$ cat src/rtl/fault_latch_array.sv
// rtl/fault_latch_array.sv - N-channel fault synchroniser, debouncer and latch with first-fault capture and event count
module fault_latch_array #(
    parameter int              N_CH       = 12,
    parameter int              DEB_W      = 14,
    parameter logic [N_CH-1:0] LATCH_MASK = {N_CH{1'b1}},
    parameter int              FF_W       = $clog2(N_CH)
) (
    input  logic             clk,
    input  logic             rst_n,
    input  logic             time_1us,
    input  logic [N_CH-1:0]  fault_in,
    input  logic [N_CH-1:0]  ch_enable,
    input  logic [DEB_W-1:0] deb_time,
    input  logic             reset_unit,
    output logic [N_CH-1:0]  fault_vec,
    output logic             fault_any,
    output logic [FF_W-1:0]  first_fault,
    output logic             first_valid,
    output logic [7:0]       fault_count
);

    localparam int PC_W = $clog2(N_CH + 1);

    logic [N_CH-1:0]  sync1;
    logic [N_CH-1:0]  sync2;
    logic [DEB_W-1:0] cnt [N_CH];
    logic [DEB_W-1:0] thr;
    logic [N_CH-1:0]  qual;
    logic [N_CH-1:0]  vec_next;
    logic [N_CH-1:0]  rise;
    logic [PC_W-1:0]  rise_cnt;
    logic [FF_W-1:0]  first_idx;
    logic [8:0]       count_sum;
    logic [7:0]       count_next;

    assign thr       = (deb_time == '0) ? DEB_W'(1) : deb_time;
    assign fault_any = |fault_vec;

    // Qualification is gated by the synced input so a self-clearing channel
    // drops on the clock right after the input falls, not after the counter clears.
    always_comb begin
        qual     = '0;
        vec_next = '0;
        for (int i = 0; i < N_CH; i++) begin
            qual[i] = sync2[i] && (cnt[i] >= thr);
            if (reset_unit || !ch_enable[i])
                vec_next[i] = 1'b0;
            else if (LATCH_MASK[i])
                vec_next[i] = fault_vec[i] | qual[i];
            else
                vec_next[i] = qual[i];
        end
    end

    assign rise = vec_next & ~fault_vec;

    always_comb begin
        rise_cnt  = '0;
        first_idx = '0;
        for (int i = 0; i < N_CH; i++)
            rise_cnt = rise_cnt + PC_W'(rise[i]);
        for (int i = N_CH - 1; i >= 0; i--)
            if (rise[i]) first_idx = FF_W'(i);
    end

    assign count_sum  = {1'b0, fault_count} + 9'(rise_cnt);
    assign count_next = (count_sum > 9'd255) ? 8'hFF : count_sum[7:0];

    always_ff @(posedge clk or negedge rst_n) begin
        if (!rst_n) begin
            sync1       <= '0;
            sync2       <= '0;
            fault_vec   <= '0;
            first_fault <= '0;
            first_valid <= 1'b0;
            fault_count <= '0;
            for (int i = 0; i < N_CH; i++)
                cnt[i] <= '0;
        end else begin
            sync1     <= fault_in;
            sync2     <= sync1;
            fault_vec <= vec_next;
            for (int i = 0; i < N_CH; i++) begin
                if (reset_unit || !sync2[i] || !ch_enable[i])
                    cnt[i] <= '0;
                else if (time_1us && (cnt[i] != '1))
                    cnt[i] <= cnt[i] + DEB_W'(1);
            end
            if (reset_unit) begin
                first_fault <= '0;
                first_valid <= 1'b0;
                fault_count <= '0;
            end else begin
                if (!first_valid && (rise != '0)) begin
                    first_fault <= first_idx;
                    first_valid <= 1'b1;
                end
                fault_count <= count_next;
            end
        end
    end

endmodule

$ cat config.mk
export PLATFORM = ihp-sg13g2
export DESIGN_NAME = fault_latch_array
export DESIGN_NICKNAME = d
export VERILOG_FILES = /design/src/rtl/fault_latch_array.sv
export SDC_FILE = /design/constraint.sdc
export NUM_CORES = 1
export LEC_CHECK = 0
export BUFFER_PORTS_ARGS = -buffer_cell sg13g2_buf_2
export CAP_MARGIN = 30
export CORE_AREA = 18 18 241 244
export DETAILED_ROUTE_END_ITERATION = 10
export DIE_AREA = 0 0 259 262
export PLACE_DENSITY = 0.73
export SETUP_SLACK_MARGIN = 0.05
export SLEW_MARGIN = 5
export SYNTH_ARGS = -nofsm -noshare
export SYNTH_HDL_FRONTEND = slang
export SYNTH_SLANG_ARGS = --single-unit
$ cat constraint.sdc
create_clock -name clk -period 4.1 [get_ports clk]
set_input_delay 0.82 -clock clk [delete_from_list [all_inputs] [get_ports clk]]
set_output_delay 0.82 -clock clk [all_outputs]
set_load 0.01 [all_outputs]
# [Word-level counts from Yosys, hierarchy flattened]
# Index checks and enable logic that the tools add are counted.
# Widths: inputs -> output; s select.
[classes] addsub=24 n_lt_le_gt_ge=13 n_eq_ne=12 muxes=55 n_bitwise=14 reduce_logical=102
[op_table] op="$mux 14" count=25
[op_table] op="$add 14x1->14 const B" count=12
[op_table] op="$ge 14x14->1" count=12
[op_table] op="$ne 14x14->1 const B" count=12
[op_table] op="$mux 4" count=14
[op_table] op="$logic_or 1x1->1" count=36
[op_table] op="$add 4x1->4" count=8
[op_table] op="$reduce_bool 2->1" count=13
[op_table] op="$logic_and 1x1->1" count=25
[op_table] op="$logic_not 1->1" count=25
[op_table] op="$mux 8" count=2
[op_table] op="$logic_not 14->1" count=1
[op_table] op="$mux 1" count=14
[op_table] op="$and 12x12->12" count=1
[op_table] op="$not 12->12" count=1
[op_table] op="$or 1x1->1" count=12
[op_table] op="$reduce_bool 12->1" count=1
[op_table] op="$reduce_or 12->1" count=1
[op_table] op="$add 8x4->9" count=1
[op_table] op="$gt 9x8->1 const B" count=1
[op_table] op="$add 3x1->4" count=1
[op_table] op="$add 2x1->3" count=1
[op_table] op="$add 1x1->2" count=1
[word_totals] register_bits=217 inputBits=42 out_inout_bits=26 word_cells=238

# [Depth between registers and ports, before layout]
# Gate-level depths: netlist of run 1.
[depth] depth_word=22 mapped_depth=23 mapped_depth_nobuf=16

# [Worst setup path before layout of run 1]
# Ideal clock, no wire load.
[synth_timing] path_kind="input to register" from="input port deb_time[9]" to="register fault_count[0]" setup_ns=0.128 t_arrival_ns=3.397 setup_slack_ns=0.575 stages=21 path_buffers=5 cell_sequence="buf_8 nor4_2 nand4_1 buf_4 or3_1 a21o_1 a221oi_1 buf_2 xor2_1 xnor2_1 xnor2_1 mux2_1 nor4_2 and4_1 buf_4 nand2b_1 o21ai_1 nand2_2 nand4_1 buf_4 o21ai_1"
[synth_between] elab_chain_len=22 elab_cells_between_ends=66 cone_classes="add/sub: 12; order compare: 13; mux: 15; bitwise: 13; reduce/logical: 13"
[synth_rtl] element="start: declaration" line_no="13" rtl="input logic [DEB_W-1:0] deb_time,"
[synth_rtl] element="$logic_not 14->1" line_no="36" rtl="assign thr = (deb_time == '0) ? DEB_W'(1) : deb_time;"
[synth_rtl] element="$mux 14 (*)" line_no="36"
[synth_rtl] element="$ge 14x14->1" line_no="45" rtl="qual[i] = sync2[i] && (cnt[i] >= thr);"
[synth_rtl] element="$logic_and 1x1->1" line_no="45"
[synth_rtl] element="$or 1x1->1" line_no="49" rtl="vec_next[i] = fault_vec[i] | qual[i];"
[synth_rtl] element="$mux 1" line_no="46" rtl="if (reset_unit || !ch_enable[i])"
[synth_rtl] element="$and 12x12->12 (*)" line_no="55" rtl="assign rise = vec_next & ~fault_vec;"
[synth_rtl] element="$add 1x1->2" line_no="61" rtl="rise_cnt = rise_cnt + PC_W'(rise[i]);"
[synth_rtl] element="$add 2x1->3" line_no="61"
[synth_rtl] element="$add 3x1->4" line_no="61"
[synth_rtl] element="$add 4x1->4 (7 in series)" line_no="61"
[synth_rtl] element="$add 4x1->4 (*)" line_no="61"
[synth_rtl] element="$add 8x4->9 (*)" line_no="66" rtl="assign count_sum = {1'b0, fault_count} + 9'(rise_cnt);"
[synth_rtl] element="$gt 9x8->1" line_no="67" rtl="assign count_next = (count_sum > 9'd255) ? 8'hFF : count_sum[7:0];"
[synth_rtl] element="$mux 8 (*)" line_no="67"
[synth_rtl] element="$mux 8 (*)" line_no="89" rtl="if (reset_unit) begin"
[synth_rtl] element="end signal: assignment" line_no="98" rtl="fault_count <= count_next;"
[synth_rtl] element="end: declaration" line_no="19" rtl="output logic [7:0] fault_count"
# Mark *: on every way between the ends. The rest lies on a longest branch, timed or not.
# A chain may end at the register's enable or synchronous reset.

# [Final worst setup path of run 1]
[layout_timing] from="input port deb_time[8]" to="register fault_count[5]"
# Same word-level chain as after synthesis.

==> results of run 1 <==
repair_timing:
item / 4_1_cts / 5_1_grt
setup endpoints to repair: 0 / 5
endpoints found under the hold margin: 0 / 0
setup buffers: 0 / 2
sequential cells by signal, summed over array words and instances, names as in the netlist:
| signal | cells |
|---|---|
| fault_count | 8 |
| first_fault | 4 |
| sync1 | 12 |
| fault_vec | 12 |
| cnt | 168 |
| sync2 | 12 |
| first_valid | 1 |
metrics by stage:
stage               setup WS (ns)  total power [W]  util, %
floorplan                   0.575          0.00304        -
CTS                         0.348          0.00485     56.1
finish                      0.297          0.00484     56.2
global placement            0.138          0.00313     53.3
detailed placement         0.0214          0.00313     53.3
global route               0.0563          0.00496     56.2
cell type report:
class / count / area share (%)
clock inverters: 1 / 0.0195
clock buffers: 34 / 5.14
inverters: 95 / 1.86
flip-flops and latches: 217 / 38.1
repair buffers: 211 / 6.03
multi-input cells: 1338 / 48.9
cells by family after synthesis:
logic type                count (synthesis)
AOI/OAI and AO/OA                       274
xor gates and xnor gates                203
buffers and inverters                   365
DFF                                     217
muxes                                     4
and+or+nand+nor                         857
metal layers:
metal   wire length [um]  vias up  part of all wire (%)
Metal4              2410        4                   4.4
Metal2             28500     5956                    51
Metal3             24500      406                    44
Metal1                 -     6437                     -
Metal5                36        -                 0.065
synth_stat cells, types with 3 or more instances:
library cell     instances
sg13g2_and2_1           38
sg13g2_a22oi_1          23
sg13g2_buf_4            13
sg13g2_mux2_1            4
sg13g2_dfrbpq_1        217
sg13g2_or2_1            10
sg13g2_and4_1           31
sg13g2_nand3_1          83
sg13g2_and3_1           16
sg13g2_buf_2            26
sg13g2_a21o_1           24
sg13g2_nand2b_1         87
sg13g2_buf_8            10
sg13g2_nand2_1         108
sg13g2_a221oi_1         46
sg13g2_buf_1           221
sg13g2_o21ai_1         102
sg13g2_nor4_2            7
sg13g2_xnor2_1         102
sg13g2_a21oi_1          76
sg13g2_nor2_1          230
sg13g2_a21oi_2           3
sg13g2_or3_1             6
sg13g2_nor3_1           57
sg13g2_nor2b_1          85
sg13g2_or4_1             3
sg13g2_nand3b_1         18
sg13g2_nand4_1          54
sg13g2_nor4_1           21
sg13g2_inv_1            94
sg13g2_xor2_1          101
layout by cell type, fill, tap and decap left out, types with 23 or more instances in the layout:
cell type,instances
sg13g2_and4_1,31
sg13g2_and2_1,38
sg13g2_nor2b_1,85
sg13g2_xnor2_1,102
sg13g2_dfrbpq_1,217
sg13g2_nor3_1,57
sg13g2_inv_1,95
sg13g2_a221oi_1,46
sg13g2_nor2_1,230
sg13g2_buf_16,29
sg13g2_o21ai_1,102
sg13g2_a21o_1,24
sg13g2_buf_1,136
sg13g2_a22oi_1,23
sg13g2_xor2_1,101
sg13g2_a21oi_1,76
sg13g2_nand2_1,108
sg13g2_nand3_1,83
sg13g2_buf_2,72
sg13g2_nand4_1,54
sg13g2_nand2b_1,87
worst paths after layout:
path	startpoint	slack (ns)	cells past startpoint	end
min reg2reg	sync1[9]$_DFF_PN0_	0.19	0	sync2[9]$_DFF_PN0_
max reg2reg	cnt[9]$_DFFE_PN0P_	0.90	18	fault_count[5]$_DFF_PN0_
min in group asynchronous	rst_n	0.88	2	fault_count[7]$_DFF_PN0_
max in group asynchronous	rst_n	2.25	6	cnt[11]$_DFFE_PN0P_
min	sync1[9]$_DFF_PN0_	0.19	0	sync2[9]$_DFF_PN0_
max	deb_time[8]	0.30	20	fault_count[5]$_DFF_PN0_
power groups by stage:
stage          registers [W]  logic, W  clock network (W)
5_1_grt              0.00288  0.000253            0.00182
6_report             0.00288  0.000232            0.00173
2_1_floorplan        0.00290  0.000141                  0
3_5_place_dp         0.00290  0.000228                  0
4_1_cts              0.00288  0.000230            0.00174
3_3_place_gp         0.00290  0.000224                  0
==> impl_summary.md, run 1 <==
Power
The part of the total power dissipated in sequential elements is about three fifths. The largest vdd supply drop is around 0.0031 V. Of the total power, the share spent switching nets is between 10% and 20%.

The total power density per cell area is between 150 and 200 nW/um^2. The internal power of the cells totals slightly above 0.004 W. For this design the static power due to leakage is around 1500 nW. The part of the power in the clock network is 35.8%. The power share of the combinational group is approximately 4.8%. Summed over all nets, the switching power comes to approximately 0.0008 W.

Synthesis
The register bit count reported by yosys is about 220. The average cell area after synthesis is around 14 sq um. The synthesized netlist net count is 1962. The multiplexer share of the synthesized area is 0.268%. The most used flip-flop cell after synthesis is sg13g2_dfrbpq_1. The area share of and/or/nand/nor cells after synthesis is between 20% and 30%. The synthesized netlist devotes a little over a tenth of its cell area to XOR and XNOR gates. The share of synthesized area in the top cell type comes to between 30% and 40%. The largest family of logic cells by synthesized area is simple AND/OR/NAND/NOR gates. The synthesized netlist devotes around a tenth of its cell area to compound gates. Sorting the synthesized cells by area gives the leading types as sg13g2_dfrbpq_1 39%, sg13g2_nor2_1 6.2%, sg13g2_buf_1 5.9%. The number of warnings reported in the yosys synthesis log is 1.

sg13g2_dfrbpq_1 takes more of the synthesized area than any other cell. Sequential cells were found to cover about 39% of the synthesized design area. In the synthesized netlist, the number of instances is between 1500 and 2000. In this run, distinct cell masters in the synthesized netlist total 35.

The synthesized netlist occupies a cell area of 27000 sq um.

Floorplanning
The horizontal die dimension is between 200 and 300 um. The number of standard-cell rows in the floorplan is between 50 and 60. During I/O placement, the number of pins put on the boundary was a little under 70. The inserted tap cell count is 0. The area of the die is 67900 sq um. The initial utilization of the core area, before any placement, comes to between 50% and 60%.

The floorplan core area is around 50000 sq um. The height of the die is 262 um.

Route
The final routed DRC violation total is 0. The sum of routed wire length over all layers is about 55 mm. The average detailed-routed wire length per instance is 29.2 um.

The first-pass iteration count of the detailed router is 5. The total vias in the final route is approximately 13000. The number of DRC markers after the initial detailed-route iteration is around 880. The detail route stage leaves a number of antenna-violating nets equal to 0. The post-detailed-route via-to-cell ratio is 6.75.

Clock network
The total of cells resized after clock tree synthesis is 0. The buffer cell driving the clock tree root is sg13g2_buf_8. The number of clock buffers inserted by TritonCTS is 33. The clock transition at the registers of the reported paths is roughly 0.03 ns. In this run the number of H-tree levels came out at 2. The clock net in this run drives a total of ~220 sinks. Hold repair after CTS inserted 0 buffers. In this run the deepest clock path goes through 3 buffers. For the worst-skew pair, the clock arrives at the later sink with an insertion delay of 0.31 ns.

The CTS tree is built.

Cells and area
The layout net count is 1938. Registers take 10600 sq um. The number of inserted filler cells in the final layout is ~2700.

The relative area change from synthesis to final layout is 3.17%. Cells with a size suffix above 1 make up around 6.5% of the layout. The area of all placed cells without fillers is approximately 28000 sq um. The repair_antennas step left the layout with diodes totalling 0. The multi-input combinational cells in the finished layout cover a total of around 14000 sq um. The post-route non-filler standard cell count is 1896.

Setup path
The worst setup path is captured at a register. The critical path goes through buf_2 > buf_1 > buf_1 > nor2b_1 > nor4_1 > and3_1 > nand4_1 > and4_1 > a21o_1 > xor2_1 > xnor2_1 > buf_1 > xnor2_1 > a21oi_2 > and4_1 > nand2b_1 > o21ai_1 > a21oi_2 > or4_1 > a21oi_2. The largest single stage delay on the critical path is around 0.26 ns.

The launching element type of the critical path is an input pin. The cell family contributing the most delay on the critical path is simple AND/OR/NAND/NOR gates. The worst path buffer plus inverter count is 4. The standard cell with the maximum stage delay on the critical path is sg13g2_buf_1.

At the worst endpoint, the arrival time is about 4 ns. In this run the worst path has a maximum fanout of 8. The type of the worst setup path is in2reg. At the worst endpoint, the required time is 4.28 ns.

Global routing
The initial antenna violation count is 0. The overall routing resource usage is 10.6%. The Metal2 track demand over resource is between 20% and 30%. The number of global-route vias before repair is 12500. Global routing used roughly 17% of the available Metal3 tracks. Global routing finished with a remaining overflow of 0. The wire length of the first global-routing pass is ~86 mm. The largest net degree at the start of global routing is 9. The Metal4 usage is less than 1%. The routing layer with the top usage in global route is Metal2.

Timing
The max-slew headroom at the worst pin is 83.5%. The final sum of negative setup slack is 0 ns. The share of the clock period used by the worst path after layout is 92.8%. Setup repair after global routing left no endpoint under its margin.

At the pin with the least slew margin, the transition time is a little over 0.4 ns. Setup violations remaining at the end of the flow were counted as 0. The clock period could shrink to ~3.8 ns.

Between clock sinks in the finished design, the worst skew comes to about 0.013 ns. The number of max-slew violations in the final report is 0. Across all hold checks on the routed design, the worst slack comes to ~0.19 ns.

The max-fanout violation count is 0. The timing-limited maximum frequency is 0.263 GHz. The number of endpoints with negative hold slack in the final report came to 0.

Min path
The class of the tightest hold or removal check is reg2reg.

Place
The cell count after placement is ~1900. The final weighted congestion in routability-driven placement is between 0.5 and 0.6. The half-perimeter wire length of the detailed placement result is ~44 mm. During placement, the flow inserted port buffers numbering 67.

In this run the cell area measured after placement is 26500 sq um.

Status
The flow ran to the end, and the final reports show no timing, DRC or antenna violations.

Flow run
The number of max-cap violations is 0.
Note: power is estimated with default switching activity, not from simulation.
==> run 2: changes to the inputs <==
- PLACE_DENSITY: 0.73 -> 0.76
- clock period: 4.1 -> 3.4 ns (I/O delays scaled with it)
==> run 2 against run 1 <==
Compared with the run above: the run now ends with setup timing unresolved; utilization is 3.5 points higher; die area unchanged; non-clock buffer count increased by 178; count of clock-buffer cells in the layout stayed put; sequential share of layout area is 2.2 points lower; critical path depth increased by 2; sequential power grew 20%; design area up 6.2%; combinational power up 37%; critical endpoint is now fault_count[2]$_DFF_PN0_; largest cell class unchanged.
==> impl_summary.md, run 2 (synthesized netlist as in run 1, its figures left out) <==
Status
The flow ran to the end, but the final reports show violations. The final reports fail on setup timing.

Route
The routed length on Metal2 is 29.4 mm (+3.3%). The routed length on Metal4 was 3.64 mm (+51%). The total vias in the final route is 13500 (+5.7%). The routed length on Metal3 is 25.2 mm (+2.6%). The first-pass iteration count of the detailed router is 5 (unchanged). The number of DRC markers after the initial detailed-route iteration is 998 (+13%). The sum of routed wire length over all layers is 58.3 mm (+5.1%). The post-detailed-route via-to-cell ratio is 6.53 (-3.3%). The final routed DRC violation total is 0 (unchanged).

The uppermost metal layer occupied by signal nets is Metal5. The average detailed-routed wire length per instance is 28.1 um (-3.9%). The number of routed nets with antenna violations was 0 (unchanged).

Place
The final weighted congestion in routability-driven placement is 0.510 (-5.0%). The worst slack at placement is -0.359 ns (-0.380 ns). The half-perimeter wire length of the detailed placement result is 46.0 mm (+5.2%). The count of input and output buffers came to 67 (unchanged).

Timing
The final setup violation count is 8 (+8). Setup repair after global routing could not meet its margin everywhere. The post-route worst setup slack is -0.0806 ns (-0.377 ns). The worst path uses 102% of the clock period.

The maximum clock skew at final layout is 0.00574 ns (-0.00700 ns). The max-fanout violation count came to 0 (unchanged). The post-route minimum period is 3.48 ns.

The final sum of negative setup slack is -0.493 ns (-0.493 ns). The max-slew headroom at the worst pin was 80.7% (-2.8 points). Derived from the worst setup path, the maximum achievable clock frequency is between 0.2 and 0.3 GHz. The worst hold slack was 0.190 ns (-0.000144 ns).

The worst-margin pin slew was 0.483 ns (+0.0696 ns). The number of max-slew violations in the final report is 0 (unchanged). The number of endpoints with negative hold slack in the final report came to 0 (unchanged).

Power
The switching fraction of total power is 16.1% (-0.14 points). The total power density per cell area was 198 nW/um^2 (+14%). The design internal power is 0.00492 W (+21%). The net switching power was 0.000943 W (+20%). The part of the power in the clock network is 35.4% (-0.4 points). The part of the total power dissipated in sequential elements is 59.2% (-0.3 points). The largest vdd supply drop came to 0.00771 V (+150%). The static leakage came to 1410 nW (-5.8%). The power share of the combinational group is 5.4% (+0.6 points). The total power after layout is 0.00587 W (+21%).

Setup path
The worst setup path is launched from an input pin. The slowest stage of the critical path is the sg13g2_nor4_2 cell. Walking the worst path, the cells encountered are buf_16 > nor4_2 > nand4_1 > buf_4 > or3_1 > a21o_1 > a221oi_1 > buf_2 > xor2_1 > xnor2_1 > xnor2_1 > buf_2 > mux2_1 > nor4_2 > buf_2 > and4_1 > nand2b_1 > o21ai_1 > nand2_2 > nand4_1 > buf_4 > o21ai_1.

Counting stages on the worst path, the most repeated cell is sg13g2_buf_2. The data required time of the critical path is 3.57 ns (-0.71 ns). The data arrival time at the worst-slack endpoint is 3.65 ns (-0.34 ns). The type of the worst setup path is in2reg.

The critical-path maximum fanout came to 5 (-3). STA classifies the critical path endpoint as a register. The longest individual stage delay on the worst path is 0.24 ns (-0.02 ns).

Cells and area
In the layout the commonest cells are 244 x sg13g2_buf_1, 230 x sg13g2_nor2_1, 217 x sg13g2_dfrbpq_1. The final standard cell utilization of the core was 59.7% (+3.5 points). The library cell used most frequently in the layout, excluding fill and tap cells, is sg13g2_buf_1. The flip-flop count of the largest register after layout was 168 (unchanged). The fraction of layout cells with a size suffix above 1 is 9.64% (+3.2 points). The number of inserted filler cells in the final layout is 2650 (-2.8%).

The number of diodes added for antenna fixing is 0 (unchanged). cnt holds more flip-flops than any other register. The layout net count is 2116 (+9.2%). Compared with the post-synthesis result, the final layout area differs by 9.61%.

Floorplanning
The number of standard-cell rows in the floorplan is 59 (unchanged). The effective utilization at floorplan came to 54.4% (unchanged). The height of the die is 262 um (unchanged). The area of the die is 67900 sq um (unchanged). The floorplan core area is 49700 sq um (unchanged). The horizontal die dimension is 259 um (unchanged). The I/O pin total is 68 (unchanged). The inserted tap cell count came to 0 (unchanged).

Clock network
The clock transition at the registers of the reported paths is 0.03 ns (about the same). The worst-case clock buffer depth is 3 (unchanged). The clock network latency to the later pin of the worst-skew pair is 0.30 ns (about the same). The deepest level of the CTS H-tree is 2 (unchanged).

The TritonCTS sink count is 217 (unchanged). The buffer cell driving the clock tree root is sg13g2_buf_8. The number of clock buffers inserted by TritonCTS came to 33 (unchanged). TritonCTS built the clock tree.

Global routing
The wire length of the first global-routing pass is 90.1 mm (+4.8%). The total global routing overflow is 0 (unchanged). The overall routing resource usage came to 11.1% (+0.43 points). The number of global-route vias before repair was 13200 (+5.7%). The initial antenna violation count is 0 (unchanged). The largest net degree at the start of global routing came to 9 (unchanged).

Flow run
The number of max-cap violations is 0 (unchanged).

Min path
The class of the tightest hold or removal check is reg2reg.
[run 2: final timing paths]
check	cells past startpoint	slack, ns	startpoint	to
max reg2reg	19	0.29	cnt[155]$_DFFE_PN0P_	fault_count[2]$_DFF_PN0_
min	0	0.19	sync1[11]$_DFF_PN0_	sync2[11]$_DFF_PN0_
max	22	-0.08	deb_time[6]	fault_count[2]$_DFF_PN0_
min in group asynchronous	1	0.68	rst_n	sync2[9]$_DFF_PN0_
min reg2reg	0	0.19	sync1[11]$_DFF_PN0_	sync2[11]$_DFF_PN0_
max in group asynchronous	5	1.83	rst_n	cnt[56]$_DFFE_PN0P_
[run 2: metrics by stage]
stage	area, sq um	cells
2_1_floorplan	27100	1920
3_3_place_gp	28000	2028
3_5_place_dp	28000	2028
4_1_cts	29500	2067
5_1_grt	29600	2074
6_report	29600	2074
[run 2: layout make-up]
type	instances	area (sq um)	area share [%]
Multi-Input combinational cell	1338	13700	46.2
Sequential cell	217	10600	35.9
Timing Repair Buffer	389	3370	11.4
Clock buffer	34	1430	4.84
Inverter	95	519	1.75
Clock inverter	1	5.44	0.0184
[run 2: per-layer routing]
layer	track usage [%]	vias to the layer above
Metal1	-	6787
Metal2	27.0	6213
Metal3	17.5	537
Metal4	0.632	2
Metal5	0	-
[run 2: what timing repair did]
item,CTS,global route
endpoints found under the setup margin,8,8
setup buffers,4,7
resized for setup,1,18
hold buffers,0,0
endpoints found under the hold margin,0,0
pin swaps,8,26
[run 2: critical path, delay by kind of cell]
| kind | cells | cell delay (ns) |
|---|---|---|
| xor gates and xnor gates | 3 | 0.36 |
| muxes | 1 | 0.18 |
| AOI/OAI and AO/OA | 4 | 0.53 |
| and+or+nand+nor | 8 | 1.17 |
| buffers and inverters | 6 | 0.75 |
[run 2: power by group through the flow]
stage               registers, W  clock network (W)  logic, W
global route             0.00347            0.00218  0.000345
detailed placement       0.00350                  0  0.000309
global placement         0.00350                  0  0.000302
floorplan                0.00350                  0  0.000171
finish                   0.00347            0.00208  0.000318
CTS                      0.00347            0.00209  0.000312
==> run 3: changes to the inputs <==
- TNS_END_PERCENT: not set -> 50
==> run 3 against run 2 <==
Compared with the run above: the run now ends clean; first-iteration DRC count fell by 5.1%; wire length rose by 1.9%; via count rose by 1.8%; register-to-register slack improved by 0.07 ns; clock power barely moved; clock skew rose by 0.0042 ns; critical path depth did not move; non-clock buffer count fell by 2; sequential share of layout area fell by 0.20 points; setup slack improved by 0.091 ns; combinational power rose by 5%; worst hold slack improved by 0.0013 ns; largest cell class unchanged.
==> impl_summary.md, run 3 (synthesized netlist as in run 1, its figures left out) <==
Status
The flow ran to the end, and the final reports show no timing, DRC or antenna violations.

Setup path
The origin of the worst setup path is deb_time[13]. The category of the worst setup path capture point is a register. Traced cell by cell, the critical path runs through buf_2 > buf_1 > buf_8 > inv_1 > nor2_1 > nor4_1 > nand3_1 > a221oi_1 > buf_8 > xor2_1 > xnor2_1 > xnor2_1 > buf_2 > mux2_1 > nor4_2 > a221oi_1 > nor4_2 > buf_1 > nor2_2 > a21o_1 > or4_1 > a21oi_2. The longest individual stage delay on the worst path is 0.28 ns (+0.04 ns).

The setup slack on the worst flop-to-flop path is 0.36 ns (+0.07 ns). The launching element type of the critical path is an input pin. The critical-path maximum fanout came to 6 (+1). The data required time of the critical path is 3.59 ns (+0.02 ns). The worst path buffer plus inverter count came to 7 (+1).

The type of the worst setup path is in2reg. Broken down by cell family, the worst path's largest delay share belongs to simple AND/OR/NAND/NOR gates. The standard cell with the maximum stage delay on the critical path is sg13g2_a221oi_1.

The data arrival time at the worst-slack endpoint was 3.58 ns (-0.07 ns). The depth of the worst register-to-register path came to 19 (unchanged). The worst register-to-register path begins at cnt[9]$_DFFE_PN0P_. The endpoint identified for the worst register-to-register timing path is fault_count[5]$_DFF_PN0_.

Route
The post-detailed-route via-to-cell ratio is 6.65 (+1.8%). The first-pass iteration count of the detailed router is 5 (unchanged). The routed length on Metal2 came to 29.3 mm (-0.28%). The final routed DRC violation total is 0 (unchanged).

The routed length on Metal3 is 25.8 mm (+2.3%). The uppermost metal layer occupied by signal nets is Metal5. The sum of routed wire length over all layers was 59.4 mm (+1.9%).

The number of routed nets with antenna violations was 0 (unchanged). The routed length on Metal4 is 4.23 mm (+16%). The number of DRC markers after the initial detailed-route iteration was 947 (-5.1%). The average detailed-routed wire length per instance is 28.7 um (+2.0%). The total vias in the final route is 13800 (+1.8%).

Clock network
The number of buffers inserted for hold repair after clock tree synthesis is 0 (unchanged). The buffer cell driving the clock tree root is sg13g2_buf_8. The number of clock buffers inserted by TritonCTS is 33 (unchanged). TritonCTS built the clock tree.

The clock network latency to the later pin of the worst-skew pair is 0.31 ns (about the same). The TritonCTS sink count is 217 (unchanged). The worst-case clock buffer depth is 3 (unchanged). The clock transition at the registers of the reported paths is 0.03 ns (about the same).

The deepest level of the CTS H-tree came to 2 (unchanged).

Min path
The critical hold path startpoint is sync1[2]$_DFF_PN0_. The path class of the tightest hold or removal check is reg2reg. For hold timing, the worst endpoint is sync2[2]$_DFF_PN0_. The cell count of the worst hold path is 0 (unchanged).

Timing
Setup repair after global routing could not meet its margin everywhere. The timing-limited maximum frequency is 0.295 GHz (+2.7%). The number of max-slew violations in the final report was 0 (unchanged). The post-route minimum period is 3.39 ns (-0.0907 ns).

The final setup violation count is 0 (-8). The share of the clock period used by the worst path after layout was 99.7% (-2.7 points). The number of endpoints with negative hold slack in the final report was 0 (unchanged).

The worst hold slack was 0.192 ns (+0.00128 ns). The max-slew headroom at the worst pin is 81.2% (+0.44 points). The post-route worst setup slack is 0.0101 ns (+0.0907 ns).

The max-fanout violation count was 0 (unchanged). The maximum clock skew at final layout was 0.00993 ns (+0.00419 ns). The worst-margin pin slew came to 0.472 ns (-0.0109 ns).

Cells and area
Leaving out fill and tap cells, the most frequent cells in the layout are 239 x sg13g2_buf_1, 229 x sg13g2_nor2_1, 217 x sg13g2_dfrbpq_1. Leaving out fill and tap cells, the most frequent cell in the layout is sg13g2_buf_1. The area of all placed cells without fillers is 29800 sq um (+0.55%). Ranked by flip-flop count, first place goes to cnt. The relative area change from synthesis to final layout is 10.2%. The flip-flop count of the largest register after layout was 168 (unchanged). The layout net count is 2114 (-0.095%). The post-route non-filler standard cell count is 2072 (-0.096%). The number of diodes added for antenna fixing came to 0 (unchanged).

The fraction of layout cells with a size suffix above 1 is 10.3% (+0.64 points).

Global routing
The initial antenna violation count is 0 (unchanged). The overall routing resource usage is 11.3% (+0.18 points). The largest net degree at the start of global routing is 9 (unchanged). The wire length of the first global-routing pass is 91.1 mm (+1.2%). The total global routing overflow is 0 (unchanged). The number of global-route vias before repair was 13100 (-0.72%).

Power
The static leakage came to 1420 nW (+0.71%). The largest vdd supply drop is 0.00348 V (-55%). The total power density per cell area is 198 nW/um^2 (-0.19%).

Floorplanning
The horizontal die dimension is 259 um (unchanged). The area of the die is 67900 sq um (unchanged). The effective utilization at floorplan was 54.4% (unchanged).

The floorplan core area is 49700 sq um (unchanged). The height of the die is 262 um (unchanged). The inserted tap cell count is 0 (unchanged). The number of standard-cell rows in the floorplan is 59 (unchanged). The I/O pin total came to 68 (unchanged).

Place
The count of input and output buffers is 67 (unchanged). The area of placed instances was 28000 sq um (about the same). The worst slack at placement is -0.262 ns (+0.0969 ns).

The final weighted congestion in routability-driven placement is 0.506 (-0.80%). The half-perimeter wire length of the detailed placement result is 46.8 mm (+1.7%). The cell count after placement is 2024 (-0.20%).

Flow run
The number of max-cap violations came to 0 (unchanged).
==> run 3: changes by cell type in the layout (fill, tap and decap cells not counted), moves of 5 or more <==
cell,change
sg13g2_buf_8,+5
sg13g2_buf_4,+5
sg13g2_buf_2,-7
sg13g2_buf_1,-5
sg13g2_nor3_1,-5
sg13g2_nor3_2,+5
==> run 3: through the flow <==
step	util, %	setup TNS (ns)	total power [W]
final	60.0	0	0.00589
after global routing	60.0	-0.922	0.00601
after CTS	59.3	0	0.00588
after detailed placement	56.3	-1.98	0.00382
after global placement	56.3	-0.925	0.00381
after floorplan	-	0	0.00367
==> run 3: worst register-to-register path, stage by stage, from the launching register on <==
cell and delay [ns]:
sg13g2_dfrbpq_1 0.24, sg13g2_nand2b_1 0.12, sg13g2_nand4_1 0.16, sg13g2_nor4_2 0.14, sg13g2_o21ai_1 0.11, sg13g2_a221oi_1 0.25, sg13g2_buf_8 0.15, sg13g2_xor2_1 0.11
sg13g2_xnor2_1 0.13, sg13g2_xnor2_1 0.12, sg13g2_buf_2 0.12, sg13g2_mux2_1 0.18, sg13g2_nor4_2 0.22, sg13g2_a221oi_1 0.09, sg13g2_nor4_2 0.23, sg13g2_buf_1 0.14
sg13g2_nor2_2 0.04, sg13g2_a21o_1 0.10, sg13g2_or4_1 0.21, sg13g2_a21oi_2 0.06
==> run 3: timing repair <==
| item | CTS | global route |
|---|---|---|
| resized for setup | 1 | 39 |
| setup buffers | 2 | 11 |
| pin swaps | 2 | 34 |
| setup endpoints to repair | 8 | 8 |
| cloned | 0 | 0 |
==> run 3: worst max-delay path by stage <==
stage                               end  slack, ns  cells after the start
6_report       fault_count[5]$_DFF_PN0_       0.01                     22
5_1_grt        fault_count[6]$_DFF_PN0_      -0.13                     23
4_1_cts        fault_count[7]$_DFF_PN0_       0.06                     21
3_5_place_dp   fault_count[5]$_DFF_PN0_      -0.26                     20
3_3_place_gp   fault_count[5]$_DFF_PN0_      -0.13                     20
2_1_floorplan  fault_count[0]$_DFF_PN0_       0.04                     21
==> run 3: report_power, final <==
part           total [W]  switching [W]  internal [W]
Clock            0.00208       0.000742       0.00134
Sequential       0.00347     0.00000889       0.00347
Combinational   0.000333       0.000206      0.000126
==> run 3: area by class of cell <==
cell class,instances,area [sq um]
inverter,95,521
multi-input combinational,1338,13800
clock inverter,1,5.44
fill,2565,19900
sequential,217,10600
timing repair buffer,387,3460
clock buffer,34,1430
==> run 3: routing by layer <==
| layer | GRT usage (%) | vias up |
|---|---|---|
| Metal5 | 0 | - |
| Metal2 | 27.6 | 6345 |
| Metal3 | 17.9 | 629 |
| Metal1 | - | 6790 |
| Metal4 | 0.425 | 12 |
